===== src/rtl/spi_ram_slave.sv =====
// rtl/spi_ram_slave.sv - SPI mode-0 slave decoding host frames into 16x8 RAM accesses
module spi_ram_slave #(
  parameter int AW = 4,
  parameter int DW = 8
) (
  input  logic          clk,
  input  logic          rst_n,
  input  logic          sclk,
  input  logic          cs_n,
  input  logic          mosi,
  output logic          miso,
  output logic          miso_oe,
  output logic [DW-1:0] ram_datain,
  input  logic [DW-1:0] ram_dataout,
  output logic          ram_enable,
  output logic          ram_rw,
  output logic [AW-1:0] ram_adrs,
  output logic          frame_done,
  output logic          frame_err
);

  typedef enum logic [2:0] {IDLE, CMD, RD_ISSUE, RD_LOAD, DATA, WR_COMMIT} state_t;

  logic sclk_s1_q, sclk_s2_q, sclk_d1_q;
  logic cs_s1_q, cs_s2_q, cs_d1_q;
  logic mosi_s1_q, mosi_s2_q;

  always_ff @(posedge clk or negedge rst_n) begin
    if (!rst_n) begin
      sclk_s1_q <= 1'b0;
      sclk_s2_q <= 1'b0;
      sclk_d1_q <= 1'b0;
      cs_s1_q   <= 1'b1;
      cs_s2_q   <= 1'b1;
      cs_d1_q   <= 1'b1;
      mosi_s1_q <= 1'b0;
      mosi_s2_q <= 1'b0;
    end else begin
      sclk_s1_q <= sclk;
      sclk_s2_q <= sclk_s1_q;
      sclk_d1_q <= sclk_s2_q;
      cs_s1_q   <= cs_n;
      cs_s2_q   <= cs_s1_q;
      cs_d1_q   <= cs_s2_q;
      mosi_s1_q <= mosi;
      mosi_s2_q <= mosi_s1_q;
    end
  end

  logic rise, fall, cs_fall, cs_rise;
  assign rise    =  sclk_s2_q & ~sclk_d1_q;
  assign fall    = ~sclk_s2_q &  sclk_d1_q;
  assign cs_fall = ~cs_s2_q   &  cs_d1_q;
  assign cs_rise =  cs_s2_q   & ~cs_d1_q;

  state_t        state_q, state_d;
  logic [7:0]    cnt_q, cnt_d;
  logic [DW-1:0] rx_q, rx_d, tx_q, tx_d;
  logic [AW-1:0] addr_q, addr_d;
  logic          rd_q, rd_d, miso_q, miso_d;
  logic          done_q, done_d, err_q, err_d;

  logic [7:0]    cnt_inc;
  logic          byte_end;
  logic [DW-1:0] shift_in;

  // Saturated counter never reports another byte boundary.
  assign cnt_inc  = (cnt_q == 8'hFF) ? cnt_q : cnt_q + 8'd1;
  assign byte_end = (cnt_q != 8'hFF) && (cnt_inc[2:0] == 3'd0);
  assign shift_in = {rx_q[DW-2:0], mosi_s2_q};

  always_comb begin
    state_d = state_q;
    cnt_d   = cnt_q;
    rx_d    = rx_q;
    tx_d    = tx_q;
    addr_d  = addr_q;
    rd_d    = rd_q;
    miso_d  = miso_q;
    done_d  = 1'b0;
    err_d   = 1'b0;
    if (cs_fall) begin
      state_d = CMD;
      cnt_d   = 8'd0;
      rx_d    = '0;
      tx_d    = '0;
      miso_d  = 1'b0;
    end else if (cs_rise && state_q != IDLE) begin
      // Deselect beats any simultaneous sclk edge; a partial byte is dropped.
      state_d = IDLE;
      miso_d  = 1'b0;
      if (cnt_q >= 8'd16 && cnt_q[2:0] == 3'd0) done_d = 1'b1;
      else                                      err_d  = 1'b1;
    end else begin
      if (rise && state_q != IDLE) cnt_d = cnt_inc;
      case (state_q)
        CMD: begin
          if (rise) begin
            rx_d = shift_in;
            if (byte_end) begin
              addr_d  = shift_in[AW-1:0];
              rd_d    = shift_in[DW-1];
              state_d = shift_in[DW-1] ? RD_ISSUE : DATA;
            end
          end
        end
        RD_ISSUE: state_d = RD_LOAD;
        RD_LOAD: begin
          tx_d    = ram_dataout;
          state_d = DATA;
        end
        DATA: begin
          if (rd_q) begin
            if (fall) begin
              miso_d = tx_q[DW-1];
              tx_d   = {tx_q[DW-2:0], 1'b0};
            end
            if (rise && byte_end) begin
              addr_d  = addr_q + 1'b1;
              state_d = RD_ISSUE;
            end
          end else if (rise) begin
            rx_d = shift_in;
            if (byte_end) state_d = WR_COMMIT;
          end
        end
        WR_COMMIT: begin
          addr_d  = addr_q + 1'b1;
          state_d = DATA;
        end
        default: state_d = state_q;
      endcase
    end
  end

  always_ff @(posedge clk or negedge rst_n) begin
    if (!rst_n) begin
      state_q <= IDLE;
      cnt_q   <= 8'd0;
      rx_q    <= '0;
      tx_q    <= '0;
      addr_q  <= '0;
      rd_q    <= 1'b0;
      miso_q  <= 1'b0;
      done_q  <= 1'b0;
      err_q   <= 1'b0;
    end else begin
      state_q <= state_d;
      cnt_q   <= cnt_d;
      rx_q    <= rx_d;
      tx_q    <= tx_d;
      addr_q  <= addr_d;
      rd_q    <= rd_d;
      miso_q  <= miso_d;
      done_q  <= done_d;
      err_q   <= err_d;
    end
  end

  // An in-flight write commit is allowed to finish even when deselected.
  assign ram_enable = (state_q == RD_ISSUE && !cs_rise) || (state_q == WR_COMMIT);
  assign ram_rw     = (state_q != WR_COMMIT);
  assign ram_adrs   = addr_q;
  assign ram_datain = rx_q;
  assign miso       = miso_q;
  assign miso_oe    = ~cs_s2_q;
  assign frame_done = done_q;
  assign frame_err  = err_q;

endmodule

===== config.mk =====
export PLATFORM = ihp-sg13g2
export DESIGN_NAME = spi_ram_slave
export DESIGN_NICKNAME = d
export VERILOG_FILES = /design/src/rtl/spi_ram_slave.sv
export SDC_FILE = /design/constraint.sdc
export NUM_CORES = 1
export LEC_CHECK = 0
export BUFFER_PORTS_ARGS = -buffer_cell sg13g2_buf_2
export CORE_UTILIZATION = 52
export CTS_CLUSTER_SIZE = 4
export DETAILED_ROUTE_END_ITERATION = 16
export GPL_TIMING_DRIVEN = 0
export PLACE_DENSITY = 0.86
export SKIP_CTS_REPAIR_TIMING = 1
export SYNTH_ARGS = -nofsm -noshare
export SYNTH_HDL_FRONTEND = slang
export SYNTH_SLANG_ARGS = --single-unit

===== constraint.sdc =====
create_clock -name clk -period 1 [get_ports clk]
set_input_delay 0.15 -clock clk [delete_from_list [all_inputs] [get_ports clk]]
set_output_delay 0.15 -clock clk [all_outputs]
set_load 0.05 [all_outputs]

==> impl_metrics.env <==
export IMPL_cts_buffer_depth=2
export IMPL_fin_nets=374
export IMPL_drv_cap=0
export IMPL_drive_gt1_frac=0.2760
export IMPL_syn2layout_area_growth_pct=30.77
export IMPL_drt_pass1_iterations=4
export IMPL_grt_max_degree=9
export IMPL_grt_pass1_vias=2135
export IMPL_syn_inst=261
export IMPL_post_drt_wl_per_cell_um=26.52
export IMPL_fp_coreArea_sq_um=7804
export IMPL_worstSetupStartpoint="state_q[0]"
export IMPL_dp_hpwl_mm=5.996
export IMPL_finalHoldViolations=0
export IMPL_n_antenna_cell=0
export IMPL_ys_seq_elements=43
export IMPL_port_buffers=30
export IMPL_rows=23
export IMPL_worstPathMaxFanout=7
export IMPL_tightestPinTransition_ps=352.4
export IMPL_drv_fanout=0
export IMPL_finalClockSkew_ps=11.19
export IMPL_r2r_start="state_q[0]"
export IMPL_gr_total_overflow=0
export IMPL_post_dp_cell_area_sq_um=4667
export IMPL_setup_violations=34
export IMPL_synth_avg_cell_area_sq_um=16.16
export IMPL_drt_initial_drc_count=241
export IMPL_p_leak_nw=191.6
export IMPL_max_freq_mhz=777.6
export IMPL_cts_num_sinks=43
export IMPL_drc=0
export IMPL_fin_ws_ps=-285.9
export IMPL_power_density_nw_per_um2=630.8
export IMPL_ys_warnings_count=1
export IMPL_ios=31
export IMPL_worstHoldPathType="primary input to register"
export IMPL_htreeDepth=3
export IMPL_slew_headroom=0.8594
export IMPL_min_period_ps=1286
export IMPL_netlist_top_cells_area="dfrbpq_1 50%, o21ai_1 5.4%, a221oi_1 5.2%, nand2_1 4.0%, inv_1 3.6%"
export IMPL_crit_type="register to register"
export IMPL_outcome="finished with violations"
export IMPL_cp_end_kind="register"
export IMPL_taps=0
export IMPL_drv_slew=0
export IMPL_synth_distinct_cells=35
export IMPL_path_clk_slew_ps=50
export IMPL_initial_core_util=0.5403
export IMPL_numCtsBuffers=9
export IMPL_fp_dieH_um=125.1
export IMPL_synth_fp_nets=274
export IMPL_arrival_ps=1400
export IMPL_viasPerCell=6.566
export IMPL_grt_setup_unrepaired="yes"
export IMPL_wl_metal3_mm=3.804
export IMPL_finish_instance_area_sq_um=5514
export IMPL_grt_total_usage=0.07364
export IMPL_violations="negative setup slack"
export IMPL_synth_seq_area_share=0.4996
export IMPL_antenna_found_initial=0
export IMPL_place_gp_congestion=0.4633
export IMPL_dpl_worst_slack_ps=-446.6
export IMPL_metal2_length_mm=5.020
export IMPL_wl_mm=9.708
export IMPL_die_w_um=125.1
export IMPL_synth_area_sq_um=4217
export IMPL_ir_worst_vdd_v=0.005204
export IMPL_synth_top_cell_by_area="dfrbpq_1"
export IMPL_final_period_utilization=1.286
export IMPL_final_core_util=0.7066
export IMPL_insertion_delay_ps=240
export IMPL_worstSetupStartpointType="register"
export IMPL_design_die_area_sq_um=15640
export IMPL_num_vias=2403
export IMPL_grt_pass1_wl_mm=13.15
export IMPL_synth_top_area_share=0.4996
export IMPL_worstPathRequired_ps=1120
export IMPL_drtAntennaViolNets=0
export IMPL_hold_start="cs_n"
export IMPL_cts_root_buf="buf_4"
export IMPL_cts_tree="done"
export IMPL_synth_ff_type="dfrbpq_1"
export IMPL_metal4WireLength_um=881
power by group:
part / total, mW / switching (mW) / internal [mW]
clock network: 0.774 / 0.406 / 0.368
logic: 0.325 / 0.187 / 0.138
registers: 2.38 / 0.0240 / 2.35
total: 3.48 / 0.617 / 2.86
Yosys cell counts (2+ instances only):
| cell | count |
|---|---|
| o21ai_1 | 25 |
| buf_2 | 2 |
| a21o_1 | 2 |
| buf_4 | 2 |
| a21oi_1 | 11 |
| nand2_1 | 23 |
| and2_1 | 11 |
| or4_1 | 2 |
| a22oi_1 | 9 |
| a221oi_1 | 15 |
| or2_1 | 5 |
| nor2b_1 | 8 |
| dfrbpq_1 | 43 |
| nand2b_2 | 2 |
| nor3_1 | 7 |
| xor2_1 | 3 |
| inv_1 | 28 |
| nor4_1 | 3 |
| buf_1 | 5 |
| nand4_1 | 5 |
| nand3_1 | 8 |
| and3_1 | 12 |
| nand2b_1 | 3 |
| mux2_1 | 2 |
| nor2_1 | 15 |
worst max-delay path, cell delays in order (launching register included):
cell and delay [ps]:
dfrbpq_2 220, nor2_2 90, buf_8 90, nand4_1 130, buf_4 120, buf_8 80
a221oi_1 220, a22oi_1 110, and2_1 100
state kept, by name (all words and copies together) (netlist names):
register	cells
rd_q	1
mosi_s1_q	1
ram_datain	8
cs_s1_q	1
ram_adrs	4
cnt_q	8
tx_q	8
state_q	3
mosi_s2_q	1
cs_s2_q	1
sclk_s2_q	1
frame_err	1
frame_done	1
miso	1
sclk_s1_q	1
sclk_d1_q	1
cs_d1_q	1
cell usage in the layout, fill, tap and decap left out, drive strengths merged, types with 3 or more instances in the layout:
| cell | netlist | routed |
|---|---|---|
| and3 | 12 | 12 |
| nand4 | 5 | 5 |
| a22oi | 9 | 9 |
| and2 | 11 | 11 |
| nor4 | 4 | 4 |
| nor2b | 9 | 9 |
| dfrbpq | 43 | 43 |
| inv | 28 | 33 |
| nand2b | 5 | 5 |
| or2 | 5 | 5 |
| o21ai | 25 | 25 |
| xor2 | 3 | 3 |
| nor2 | 16 | 16 |
| a221oi | 15 | 15 |
| nand3 | 8 | 8 |
| a21oi | 12 | 12 |
| nand2 | 24 | 24 |
| buf | 10 | 108 |
| nor3 | 8 | 8 |
cell families (layout without fill, tap and decap cells):
group	Yosys count	count (layout)	synth area share
flops	43	43	0.4996
simple gates	112	112	0.2530
compound gates	63	63	0.1617
buf+inv	38	143	0.06670
xor+xnor	3	3	0.01033
mux	2	2	0.008607
worst paths after layout:
check	end	slack [ps]	cells after the start
min in group asynchronous	state_q[0]	110	1
max in group asynchronous	ram_datain[4]	70	4
max	tx_q[2]	-290	8
max reg2reg	tx_q[2]	-290	8
min	cs_s1_q	30	2
min reg2reg	mosi_s2_q	190	0
metrics by stage:
stage	hold WS, ps	TNS, ps	total power [mW]	instances
floorplan	182.2	-1080	2.547	261
global placement	185.0	-4961	2.624	291
detailed placement	186.7	-12130	2.644	307
CTS	0.5308	-11820	3.392	323
global route	6.720	-9156	3.578	366
finish	26.07	-6585	3.478	366
final cells by class:
cell class	count	area, sq um
fillers	318	2290
flip-flops and latches	43	2119
multi-input cells	180	1921
repair buffers	89	929.0
plain buffers	10	219.5
inverters	28	152.4
clock buffers	11	145.2
clock inverters	5	27.22
metal layers:
metal   share of wire  up-vias  GRT usage
Metal5        0.00021        -          0
Metal4          0.091        2   0.001218
Metal3           0.39      125     0.1054
Metal2           0.52     1120     0.2003
Metal1              -     1156          -
Note: power is estimated with default switching activity, not from simulation.
